--- config.mk ---
export PLATFORM = ihp-sg13g2
export DESIGN_NAME = uart_rx
export DESIGN_NICKNAME = d
export VERILOG_FILES = /design/src/rtl/uart_pkg.sv /design/src/rtl/baud_rate_gen.sv /design/src/rtl/uart_rx.sv
export SDC_FILE = /design/constraint.sdc
export NUM_CORES = 1
export LEC_CHECK = 0
export BUFFER_PORTS_ARGS = -buffer_cell sg13g2_buf_2
export CAP_MARGIN = 20
export CORE_UTILIZATION = 54
export DETAILED_ROUTE_END_ITERATION = 10
export MAX_ROUTING_LAYER = Metal4
export PLACE_DENSITY = 0.85
export SETUP_SLACK_MARGIN = 0.05
export SLEW_MARGIN = 30
export SYNTH_ARGS = -nofsm -noshare
export SYNTH_HDL_FRONTEND = slang
export SYNTH_SLANG_ARGS = --single-unit
--- constraint.sdc ---
create_clock -name i_clk -period 1.1 [get_ports i_clk]
set_input_delay 0.22 -clock i_clk [delete_from_list [all_inputs] [get_ports i_clk]]
set_output_delay 0.22 -clock i_clk [all_outputs]
set_load 0.05 [all_outputs]
--- src/rtl/uart_pkg.sv ---
// Shared UART definitions: FSM state encodings and default frame/baud parameters.
// Used by uart_rx and the future uart_tx.
package uart_pkg;

    typedef enum logic [2:0] {
        IDLE,
        START,
        DATA,
        PARITY,
        STOP,
        WAIT_IDLE
    } uart_state_e;

    localparam int DBIT_DEF     = 8;
    localparam int SB_TICK_DEF  = 16;
    localparam int BAUD_DIV_DEF = 163;

endpackage

--- src/rtl/baud_rate_gen.sv ---
// Free-running oversampling tick generator: one-cycle o_tick every BAUD_DIV clocks.
// Shared between uart_rx and the future uart_tx.
module baud_rate_gen
    import uart_pkg::*;
#(
    parameter int BAUD_DIV = BAUD_DIV_DEF
) (
    input  logic i_clk,
    input  logic i_rst,
    output logic o_tick
);

    localparam int CW = $clog2(BAUD_DIV + 1);
    localparam logic [CW-1:0] LAST = CW'(BAUD_DIV - 1);

    logic [CW-1:0] cnt_q, cnt_d;

    always_comb begin
        cnt_d = (cnt_q == LAST) ? '0 : cnt_q + 1'b1;
    end

    always_ff @(posedge i_clk) begin
        if (!i_rst) cnt_q <= '0;
        else        cnt_q <= cnt_d;
    end

    assign o_tick = (cnt_q == LAST);

endmodule

--- src/rtl/uart_rx.sv ---
// 16x oversampled UART receiver (8N1 default).
// Define UART_RX_PARITY_EN to expect an even-parity bit and add o_parity_err.
module uart_rx
    import uart_pkg::*;
#(
    parameter int DBIT     = DBIT_DEF,
    parameter int SB_TICK  = SB_TICK_DEF,
    parameter int BAUD_DIV = BAUD_DIV_DEF
) (
    input  logic            i_clk,
    input  logic            i_rst,
    input  logic            i_rx,
    output logic            o_rx_done_tick,
    output logic [DBIT-1:0] o_rx_data,
`ifdef UART_RX_PARITY_EN
    output logic            o_parity_err,
`endif
    output logic            o_frame_err
);

    localparam int NW = $clog2((SB_TICK > 16) ? SB_TICK : 16);
    localparam int BW = $clog2(DBIT);
    localparam logic [NW-1:0] N_MID  = NW'(7);
    localparam logic [NW-1:0] N_BIT  = NW'(15);
    localparam logic [NW-1:0] N_STOP = NW'(SB_TICK - 1);
    localparam logic [BW-1:0] B_LAST = BW'(DBIT - 1);
`ifdef UART_RX_PARITY_EN
    localparam uart_state_e AFTER_DATA = PARITY;
`else
    localparam uart_state_e AFTER_DATA = STOP;
`endif

    logic s_tick;
    logic rx_meta_q, rx_s_q;
    logic rx_s;

    uart_state_e     state_q, state_d;
    logic [NW-1:0]   n_q, n_d;
    logic [BW-1:0]   b_q, b_d;
    logic [DBIT-1:0] sh_q, sh_d;
    logic [DBIT-1:0] data_q, data_d;
    logic            done_q, done_d;
    logic            ferr_q, ferr_d;
`ifdef UART_RX_PARITY_EN
    logic            par_q, par_d;
    logic            perr_q, perr_d;
`endif

    baud_rate_gen #(.BAUD_DIV(BAUD_DIV)) u_baud (
        .i_clk (i_clk),
        .i_rst (i_rst),
        .o_tick(s_tick)
    );

    assign rx_s = rx_s_q;

    always_comb begin
        state_d = state_q;
        n_d     = n_q;
        b_d     = b_q;
        sh_d    = sh_q;
        data_d  = data_q;
        done_d  = 1'b0;
        ferr_d  = 1'b0;
`ifdef UART_RX_PARITY_EN
        par_d   = par_q;
        perr_d  = 1'b0;
`endif
        unique case (state_q)
            IDLE: begin
                if (!rx_s) begin
                    state_d = START;
                    n_d     = '0;
                end
            end
            START: begin
                if (s_tick) begin
                    if (n_q == N_MID) begin
                        n_d     = '0;
                        b_d     = '0;
                        state_d = rx_s ? IDLE : DATA;
                    end else begin
                        n_d = n_q + 1'b1;
                    end
                end
            end
            DATA: begin
                if (s_tick) begin
                    if (n_q == N_BIT) begin
                        n_d  = '0;
                        sh_d = {rx_s, sh_q[DBIT-1:1]};
                        if (b_q == B_LAST) state_d = AFTER_DATA;
                        else               b_d = b_q + 1'b1;
                    end else begin
                        n_d = n_q + 1'b1;
                    end
                end
            end
`ifdef UART_RX_PARITY_EN
            PARITY: begin
                if (s_tick) begin
                    if (n_q == N_BIT) begin
                        n_d     = '0;
                        par_d   = rx_s;
                        state_d = STOP;
                    end else begin
                        n_d = n_q + 1'b1;
                    end
                end
            end
`endif
            STOP: begin
                if (s_tick) begin
                    if (n_q == N_STOP) begin
                        if (rx_s) begin
                            data_d  = sh_q;
                            done_d  = 1'b1;
`ifdef UART_RX_PARITY_EN
                            perr_d  = par_q ^ (^sh_q);
`endif
                            state_d = IDLE;
                        end else begin
                            ferr_d  = 1'b1;
                            state_d = WAIT_IDLE;
                        end
                    end else begin
                        n_d = n_q + 1'b1;
                    end
                end
            end
            WAIT_IDLE: begin
                if (rx_s) state_d = IDLE;
            end
            default: state_d = IDLE;
        endcase
    end

    always_ff @(posedge i_clk) begin
        if (!i_rst) begin
            rx_meta_q <= 1'b1;
            rx_s_q    <= 1'b1;
            state_q   <= IDLE;
            n_q       <= '0;
            b_q       <= '0;
            sh_q      <= '0;
            data_q    <= '0;
            done_q    <= 1'b0;
            ferr_q    <= 1'b0;
`ifdef UART_RX_PARITY_EN
            par_q     <= 1'b0;
            perr_q    <= 1'b0;
`endif
        end else begin
            rx_meta_q <= i_rx;
            rx_s_q    <= rx_meta_q;
            state_q   <= state_d;
            n_q       <= n_d;
            b_q       <= b_d;
            sh_q      <= sh_d;
            data_q    <= data_d;
            done_q    <= done_d;
            ferr_q    <= ferr_d;
`ifdef UART_RX_PARITY_EN
            par_q     <= par_d;
            perr_q    <= perr_d;
`endif
        end
    end

    assign o_rx_done_tick = done_q;
    assign o_frame_err    = ferr_q;
    assign o_rx_data      = data_q;
`ifdef UART_RX_PARITY_EN
    assign o_parity_err   = perr_q;
`endif

endmodule

Word level (Yosys, flattened, before mapping). Cells that the tools add are included. Widths: inputs -> output; s select.

Mux-type cells: 28. Eq/ne operators: 19. Add/sub/neg operators: 3. Reductions and logical operators: 10. Bitwise gates (word level): 1.

Operator list (number): $mux 3 (15); $mux 4 (7); $ne 2x2->1 const B (11); $pmux 4 s4 (1); $pmux 3 s5 (1); $reduce_and 6->1 (2); $eq 3x3->1 const B (3); $reduce_and 9->1 (1); $add 8x1->8 const B (1); $eq 8x8->1 const B (1); $reduce_and 4->1 (2); $pmux 3 s2 (1); $add 4x1->4 const B (1); $eq 4x3->1 const B (1); $eq 4x4->1 const B (1); $reduce_bool 4->1 (1); $add 3x1->3 const B (1); $eq 3x1->1 const B (1); $eq 3x2->1 const B (1); $logic_not 3->1 (1); $reduce_and 3->1 (1); $mux 1 (2); $mux 2 (1); $reduce_bool 2->1 (1); other kinds (2) (2).

Word-level logic and storage cells: 71. Output and inout port bits: 10. Input bits: 3. Bits in registers: 38.

Depth between registers and ports, before layout. Gate-level depths: netlist of the first run.

Depth after elaboration: 5. Depth in mapped cells: 7. Gate-level depth less buffers: 6.

Modules after synthesis. From an unflattened synthesis of the first run, not the netlist that was laid out.

Cells, all modules: 223. Area total of the unflattened synthesis: 3661.4 um^2.

By module, submodules not included: uart_rx (cells an instance 184, area an instance 2926.6 um^2, times used 1, sequential area each 1469.7 um^2); baud_rate_gen (cells an instance 39, area an instance 734.8 um^2, times used 1, sequential area each 391.9 um^2).

Worst setup path after synthesis of the first run. Ideal clock, no wire load.

Path kind: reg2reg. Start point: register u_baud.cnt_q[5]. End point: register sh_q[1]. Data arrival time: 1011 ps. Stages on the path, launching flop included: 7. Path slack: -28 ps. Buffers on the path: 1. Period minus slack after synthesis: 1128 ps. Data required time: 983 ps. Library setup time: 117 ps. Cells stage by stage: dfrbpq_1 nor2b_2 nand4_1 or3_2 buf_4 mux2_1 and2_1.

Longest elaborated chain between the ends: 2.

RTL lines: from (decl) (line baud_rate_gen.sv:16) `logic [CW-1:0] cnt_q, cnt_d;`; from (signal assigned) (line baud_rate_gen.sv:24) `else cnt_q <= cnt_d;`; $eq 8x8->1 (line baud_rate_gen.sv:27) `assign o_tick = (cnt_q == LAST);`; $reduce_and 3->1 (no source line); to (signal assigned) (line uart_rx.sv:145) `sh_q <= '0;`; to (signal assigned) (line uart_rx.sv:159) `sh_q <= sh_d;`; to (decl) (line uart_rx.sv:40) `logic [DBIT-1:0] sh_q, sh_d;`.

No other way between the ends. A chain may end at the register's enable or synchronous reset.

Worst setup path after layout of the first run.
Start point: register u_baud.cnt_q[7]. End point: register data_q[2], in the netlist o_rx_data[2].

Longest elaborated chain between the ends: 2.

RTL lines: $eq 8x8->1 (line baud_rate_gen.sv:27); $reduce_and 4->1 (no source line); to (signal assigned) (line uart_rx.sv:160) `data_q <= data_d;`; to (decl) (line uart_rx.sv:41) `logic [DBIT-1:0] data_q, data_d;`.

No other way between the ends.

==> metrics.log, run 1 <==
[metrics] effective utilization at floorplan: 55.8%
[metrics] Die H: 116 um
[metrics] destination of the worst register-to-register timing path: o_rx_data[2]
[metrics] critical path buffer and inverter count: 1
[metrics] data arrival time at the worst-slack endpoint: between 1 and 1.5 ns
[metrics] register-to-register setup slack: -0.11 ns
[metrics] setup slack after placement: -0.111 ns
[metrics] cells along the critical path: nor2b_2, and4_2, nand4_1, buf_2, mux2_1, and2_1
[metrics] area overhead of the layout relative to synthesis: 26.1%
[metrics] maximum number of pins on one net before global-route repair: 9
[metrics] Top Family by Delay on Critical Path: simple AND/OR/NAND/NOR gates
[metrics] CTS buffer count: 9
[metrics] startpoint of the lowest-slack hold path: i_rx
[metrics] proportion of power drawn by the clock network: between 20 and 25%
[metrics] r2r worst-path depth: 6
[metrics] chip width: 116 um
[metrics] number of well taps: 0
[metrics] Core Rows: 21
[metrics] aggregate global routing overflow: 0
[metrics] fraction of layout instances using a drive strength above 1: 17.7%
[metrics] Final Hold Fails: 0
[metrics] longest individual stage delay on the worst path: approximately 0.22 ns
[metrics] headroom to the max-slew limit: 92.4%
[metrics] Cell Pwr Density: roughly 670 nW/um^2
[metrics] aggregate negative setup slack: -1.47 ns
[metrics] result of the run: finished, violations left
[metrics] period utilisation layout: 110%
[metrics] number of design rule violations left after detail routing: 0
[metrics] HPWL Detailed: about 4300 um
[metrics] area leader, netlist: dfrbpq_1
[metrics] warning count from the yosys run: 1
[metrics] number of antenna violations at the first check in global routing: 0
[metrics] instance area after placement: 4230 um^2
[metrics] leading cell type by number of instances after synthesis: dfrbpq_1
[metrics] number of cells produced by synthesis: slightly above 200
[metrics] Clock H-tree levels: 3
[metrics] violations in the final reports: setup timing
[metrics] largest vdd supply drop: approximately 5.3 mV
[metrics] Metal4 layer wire length in the routed design: about 200 um
[metrics] Bufs on Longest Clock Path: 2
[metrics] Avg Cell Area, Syn: between 15 and 20 um^2
[metrics] global-route wire length before repair: between 9000 and 10000 um
[metrics] Pint: 2.45 mW
[metrics] Leakage: 140 nW
[metrics] combined area of all synthesized cells: 3570 um^2
[metrics] io pins: 13
[metrics] timing-limited maximum frequency: roughly 830 MHz
[metrics] area of the die: ~14000 um^2
[metrics] overall via count from detail_route: about 1600
[metrics] clock tree from TritonCTS: built
[metrics] post-route setup slack: -0.110 ns
[metrics] most used standard cells in the synthesized netlist: dfrbpq_1 (38), and2_1 (20), nor2_1 (20), mux2_1 (19)
[metrics] max-fanout violation count: 0
[metrics] Clock Root Buffer: buf_4
[metrics] Worst Tran Pin Value: 0.190 ns
[metrics] post-synthesis register bit count: 38
[metrics] maximum net fanout on the critical path: 5
[metrics] gp weighted congestion: 0.558
[metrics] number of DRC markers in iteration 0: 84
[metrics] origin of the critical flop-to-flop path: u_baud.cnt_q[7]
[metrics] Metal3 Wirelength: between 2000 and 2500 um
[metrics] Post-Route Skew: slightly above 0.006 ns
[metrics] global routing usage summed across all routing layers: under 10%
[metrics] count of placed standard cells in the final layout, fillers left out: between 300 and 400
[metrics] Port Buffers: 12
[metrics] worst hold slack after final layout: roughly 0.16 ns
[metrics] DRT Pass-1 Iters: 4
[metrics] core utilization of the finished layout: 70.4%
[metrics] area share of the largest cell type after synthesis: between 50% and 60%
[metrics] switching power summed over all nets: about 570 uW
[metrics] Hold EP: rx_meta_q
[metrics] Hold Buf Count CTS: 0
[metrics] via count of the first global-routing pass: approximately 1700
[metrics] Final Instance Area: around 4500 um^2
[metrics] category of the worst setup path launch point: flip-flop
[metrics] net count of the finished layout: just over 300
[metrics] top metal layer carrying routed signals: Metal4
[metrics] clock sinks: 38
[metrics] top_reg_cell synth: dfrbpq_1
[metrics] final routed wire length divided by cell count: 18.8 um
[metrics] data required time of the worst path: around 1.2 ns
[metrics] depth of the worst hold-timing path: 2
[metrics] routed wire length: approximately 6000 um
[metrics] share of power burned in registers: between 60% and 70%
[metrics] via density per instance: 5.24
[metrics] Metal2 Wirelength: approximately 3400 um
[metrics] combinational group share of total power: 13.8%
[metrics] switching power share of the total: a little under a fifth
[metrics] cell types occupying the most area after synthesis: dfrbpq_1 (52%), mux2_1 (9.7%), and2_1 (5.1%)
[metrics] post-placement cell count: 290
[metrics] type of the most critical hold path: in2reg
[metrics] count of different cell masters after synthesis: 30
[metrics] number of max-cap violations: 0
[metrics] total power draw: 3.02 mW
[metrics] Max Transition Viols Final: 0
[metrics] worst setup path category: reg2reg
[metrics] Antenna Nets Post-Route: 0
[metrics] unrepaired setup endpoints after global routing: yes
[metrics] post-synthesis sequential area ratio: between 50% and 60%
[metrics] Crit-path slowest cell: and4_2
[metrics] diodes inserted: 0
[metrics] clock transition at the registers of the reported paths: around 0.050 ns
[metrics] type of element capturing the critical path: flip-flop
[metrics] worst skew pair latency: 0.22 ns
[metrics] endpoints failing setup: 26
[metrics] Core Footprint: roughly 6400 um^2
[metrics] final critical path time including I/O delays and setup: roughly 1.2 ns
## placed cells by master (no fill, tap or decap), drive strengths merged
master  synthesis  layout
a21oi          10      10
a221oi          1       1
a22oi           3       3
and2           20      20
and3            1       1
and4            1       1
buf             9      78
dfrbpq         38      38
inv             5       7
mux2           19      19
nand2          10      10
nand2b         11      11
nand3           9       9
nand3b          1       1
nand4           6       6
nor2           20      20
nor2b           8       8
nor3            4       4
nor4            2       2
o21ai           8       8
or2             5       5
or3             2       2
tiehi           1      38
xnor2           4       4
xor2            5       5
## how the worst max path moves through the flow
stage	cells after the start	startpoint	to
after floorplan	6	u_baud.cnt_q[1]	sh_q[1]
after global placement	5	u_baud.cnt_q[7]	sh_q[1]
after detailed placement	6	u_baud.cnt_q[7]	o_rx_data[2]
after CTS	6	u_baud.cnt_q[5]	o_rx_data[2]
after global routing	6	u_baud.cnt_q[1]	o_rx_data[3]
final	6	u_baud.cnt_q[7]	o_rx_data[2]
## area by class of cell
type / instances / area [um^2]
fill: 308 / 1900
sequential: 38 / 1880
multi-input combinational: 150 / 1640
timing repair buffer: 65 / 517
tie: 38 / 276
clock buffer: 13 / 160
inverter: 5 / 27.2
clock inverter: 2 / 10.9
## flip-flops by register name (all words and copies together), names as in the netlist
name and cells:
n_q 4, rx_s 1, state_q 3, b_q 3
o_frame_err 1, sh_q 8, o_rx_done_tick 1, o_rx_data 8
rx_meta_q 1, u_baud.cnt_q 8
## power by group through the flow
stage          sequential (mW)  combinational, mW  clock (mW)
2_1_floorplan             1.94              0.284           0
3_3_place_gp              1.95              0.380           0
3_5_place_dp              1.95              0.393           0
4_1_cts                   1.92              0.409       0.699
5_1_grt                   1.93              0.462       0.747
6_report                  1.93              0.416       0.676
## what timing repair did
action | CTS | global route
endpoints found under the setup margin | 29 | 31
pin swaps | 15 | 6
setup buffers | 2 | 6
gates resized for setup | 10 | 5
## routing by layer
metal / up-vias / GRT usage (%)
Metal1: 892 / -
Metal3: 38 / 8.71
Metal5: - / -
Metal4: 0 / 0
Metal2: 699 / 17.9
## cell families (layout without fill, tap and decap cells)
kind of cell | count (synthesis) | after routing | synth area share (%)
compound gates | 22 | 22 | 5.89
xor+xnor | 9 | 9 | 3.66
other cells | 1 | 38 | 0.203
simple gates | 100 | 100 | 25.4
mux | 19 | 19 | 9.65
buf+inv | 14 | 85 | 3.10
flops | 38 | 38 | 52.1
No activity file was read; power rests on OpenSTA's default activity.
==> inputs of run 2 (changes only) <==
--- a/config.mk
+++ b/config.mk
@@ -7,10 +7,10 @@
 export LEC_CHECK = 0
 export BUFFER_PORTS_ARGS = -buffer_cell sg13g2_buf_2
 export CAP_MARGIN = 20
-export CORE_UTILIZATION = 54
+export CORE_UTILIZATION = 33
 export DETAILED_ROUTE_END_ITERATION = 10
 export MAX_ROUTING_LAYER = Metal4
-export PLACE_DENSITY = 0.85
+export PLACE_DENSITY = 0.58
 export SETUP_SLACK_MARGIN = 0.05
 export SLEW_MARGIN = 30
 export SYNTH_ARGS = -nofsm -noshare
==> run 2 against run 1 <==
Compared with the run above:
- the flow still finishes with violations (setup timing)
- highest routed layer unchanged
- total power up 1.8%
- combinational power up 12%
- register-to-register slack better by 0.05 ns
==> metrics.log, run 2 (same netlist as run 1, synthesis figures left out) <==
[metrics] gp weighted congestion: 0.567 (+1.6%)
[metrics] overall via count from detail_route: 1593 (-2.2%)
[metrics] proportion of power drawn by the clock network: 22.1% (-0.3 points)
[metrics] cells along the critical path: nor2b_2, nand4_1, buf_4, o21ai_1, o21ai_1, or3_1, a21oi_1
[metrics] number of max-cap violations: 0 (unchanged)
[metrics] Seq. cell area: 1880 um^2 (unchanged)
[metrics] number of well taps: 0 (unchanged)
[metrics] Hold Buf Count CTS: 0 (unchanged)
[metrics] aggregate global routing overflow: 0 (unchanged)
[metrics] destination of the worst register-to-register timing path: n_q[2]
[metrics] clock transition at the registers of the reported paths: 0.04 ns (about the same)
[metrics] aggregate negative setup slack: -1.01 ns (+0.467 ns)
[metrics] worst hold slack after final layout: 0.147 ns (-0.00843 ns)
[metrics] area of the die: 19300 um^2 (+43%)
[metrics] cell seen most often among critical-path stages: o21ai_1
[metrics] Clock H-tree levels: 3 (unchanged)
[metrics] maximum net fanout on the critical path: 4 (-1)
[metrics] number of antenna violations at the first check in global routing: 0 (unchanged)
[metrics] core utilization of the finished layout: 43.0% (-27 points)
[metrics] area of combinational cells with multiple inputs: 1620 um^2 (-1.2%)
[metrics] data arrival time at the worst-slack endpoint: 1.26 ns (-0.06 ns)
[metrics] origin of the critical flop-to-flop path: u_baud.cnt_q[5]
[metrics] instance area after placement: 4290 um^2 (+1.2%)
[metrics] net count of the finished layout: 318 (+2.6%)
[metrics] clock tree from TritonCTS: built
[metrics] worst skew pair latency: 0.23 ns (about the same)
[metrics] post-route setup slack: -0.0589 ns (+0.0510 ns)
[metrics] Final Hold Fails: 0 (unchanged)
[metrics] maximum number of pins on one net before global-route repair: 9 (unchanged)
[metrics] Max Transition Viols Final: 0 (unchanged)
[metrics] largest vdd supply drop: 6.65 mV (+27%)
[metrics] global routing usage summed across all routing layers: 6.28% (-2.6 points)
[metrics] Crit-path slowest cell: dfrbpq_2
[metrics] routed wire length: 5720 um (-2.0%)
[metrics] timing-limited maximum frequency: 863 MHz (+4.4%)
[metrics] r2r worst-path depth: 7 (+1)
[metrics] launching instance or port of the critical path: u_baud.cnt_q[5]
[metrics] chip width: 139 um (+20%)
[metrics] Cell Pwr Density: 676 nW/um^2 (+0.75%)
[metrics] max-fanout violation count: 0 (unchanged)
[metrics] io pins: 13 (unchanged)
[metrics] most frequent cells in the layout: buf_1 (52), tiehi (38), dfrbpq_1 (30)
[metrics] type of element capturing the critical path: flip-flop
[metrics] fraction of layout instances using a drive strength above 1: 16.3% (-1.4 points)
[metrics] category of the worst setup path launch point: flip-flop
[metrics] number of DRC markers in iteration 0: 53 (-37%)
[metrics] Bufs on Longest Clock Path: 2 (unchanged)
[metrics] via count of the first global-routing pass: 1758 (+3.8%)
[metrics] unrepaired setup endpoints after global routing: yes
[metrics] endpoints failing setup: 25 (-3.8%)
[metrics] end point of the critical path: n_q[2]
[metrics] final routed wire length divided by cell count: 17.9 um (-4.5%)
[metrics] # fillers: 694 (+130%)
[metrics] worst setup path category: reg2reg
[metrics] type of the most critical hold path: in2reg
[metrics] clock sinks: 38 (unchanged)
[metrics] Port Buffers: 12 (unchanged)
[metrics] Antenna Nets Post-Route: 0 (unchanged)
[metrics] violations in the final reports: setup timing
[metrics] diodes inserted: 0 (unchanged)
[metrics] register-to-register setup slack: -0.06 ns (+0.05 ns)
[metrics] Pint: 2.49 mW (+1.8%)
[metrics] Worst Tran Pin Value: 0.169 ns (-0.0211 ns)
[metrics] combinational group share of total power: 15.1% (+1.3 points)
[metrics] number of design rule violations left after detail routing: 0 (unchanged)
[metrics] Core Footprint: 10600 um^2 (+65%)
[metrics] period utilisation layout: 105% (-4.6 points)
[metrics] share of power burned in registers: 62.8% (-1.0 points)
[metrics] CTS buffer count: 9 (unchanged)
[metrics] result of the run: finished, violations left
[metrics] startpoint of the lowest-slack hold path: i_rx
[metrics] data required time of the worst path: 1.20 ns (about the same)
[metrics] switching power share of the total: 18.9% (+0.045 points)
[metrics] Die H: 139 um (+20%)
[metrics] Final Instance Area: 4550 um^2 (+1.1%)
[metrics] switching power summed over all nets: 583 uW (+2.1%)
[metrics] headroom to the max-slew limit: 93.3% (+0.84 points)
[metrics] Leakage: 387 nW (+180%)
[metrics] DRT Pass-1 Iters: 4 (unchanged)
[metrics] Post-Route Skew: 0.00524 ns (-0.000997 ns)
[metrics] setup slack after placement: -0.0973 ns (+0.0138 ns)
[metrics] effective utilization at floorplan: 33.7% (-22 points)
[metrics] HPWL Detailed: 4190 um (-3.2%)
[metrics] Clock Root Buffer: buf_4
[metrics] via density per instance: 4.99 (-4.7%)
[metrics] leading cell type in the layout, fill and taps excluded: buf_1
[metrics] final critical path time including I/O delays and setup: 1.16 ns (-0.0510 ns)
[metrics] area overhead of the layout relative to synthesis: 27.5%
[metrics] longest individual stage delay on the worst path: 0.19 ns (-0.03 ns)
[metrics] global-route wire length before repair: 9730 um (-1.4%)
[metrics] Core Rows: 27 (+29%)
[run 2: cell count changes in the layout (fill, tap and decap cells not counted), moves of 2 or more]
| cell | delta |
|---|---|
| nor2_2 | -2 |
| a21oi_1 | +2 |
| buf_1 | +5 |
| buf_2 | +2 |
| nor2_1 | +2 |
| a21oi_2 | -2 |
[run 2: how the worst min path moves through the flow]
| stage | end | slack (ns) | cells after the start |
|---|---|---|---|
| finish | rx_meta_q | 0.15 | 2 |
| global route | rx_meta_q | 0.13 | 2 |
| CTS | rx_meta_q | 0.14 | 2 |
| detailed placement | rx_s | 0.26 | 1 |
| global placement | rx_s | 0.26 | 1 |
| floorplan | rx_s | 0.25 | 1 |
[run 2: through the flow]
stage / std cells / power (mW)
final: 319 / 3.08
after global routing: 319 / 3.23
after CTS: 318 / 3.09
after detailed placement: 298 / 2.39
after global placement: 298 / 2.39
after floorplan: 240 / 2.22
[run 2: critical path: cells and delay by family (launching register included)]
family | cells | cell delay, ns
compound gates | 3 | 0.35
simple gates | 3 | 0.39
buf+inv | 1 | 0.11
flops | 1 | 0.19
[run 2: area by class of cell]
class	count	share of cell area, %
flip-flops and latches	38	41.2
tie cells	38	6.06
clock inverters	2	0.239
inverters	5	0.598
multi-input cells	150	35.5
repair buffers	73	12.9
clock buffers	13	3.51
[run 2: timing repair]
item,4_1_cts,5_1_grt
setup buffers,5,1
gates resized for setup,3,12
pin swaps,13,7
endpoints found under the setup margin,28,30
[run 2: layer usage]
metal | vias up | wire (um) | share of wire [%] | global-route usage (%)
Metal5 | - | 0 | 0 | -
Metal4 | 0 | 96 | 1.7 | 0.121
Metal3 | 18 | 2290 | 40 | 6.75
Metal2 | 666 | 3330 | 58 | 11.8
Metal1 | 909 | - | - | -
[run 2: power groups by stage]
stage | clock (mW) | combinational, mW | sequential (mW)
6_report | 0.681 | 0.464 | 1.93
5_1_grt | 0.775 | 0.527 | 1.93
4_1_cts | 0.709 | 0.459 | 1.93
3_5_place_dp | 0 | 0.444 | 1.95
3_3_place_gp | 0 | 0.442 | 1.95
2_1_floorplan | 0 | 0.284 | 1.94
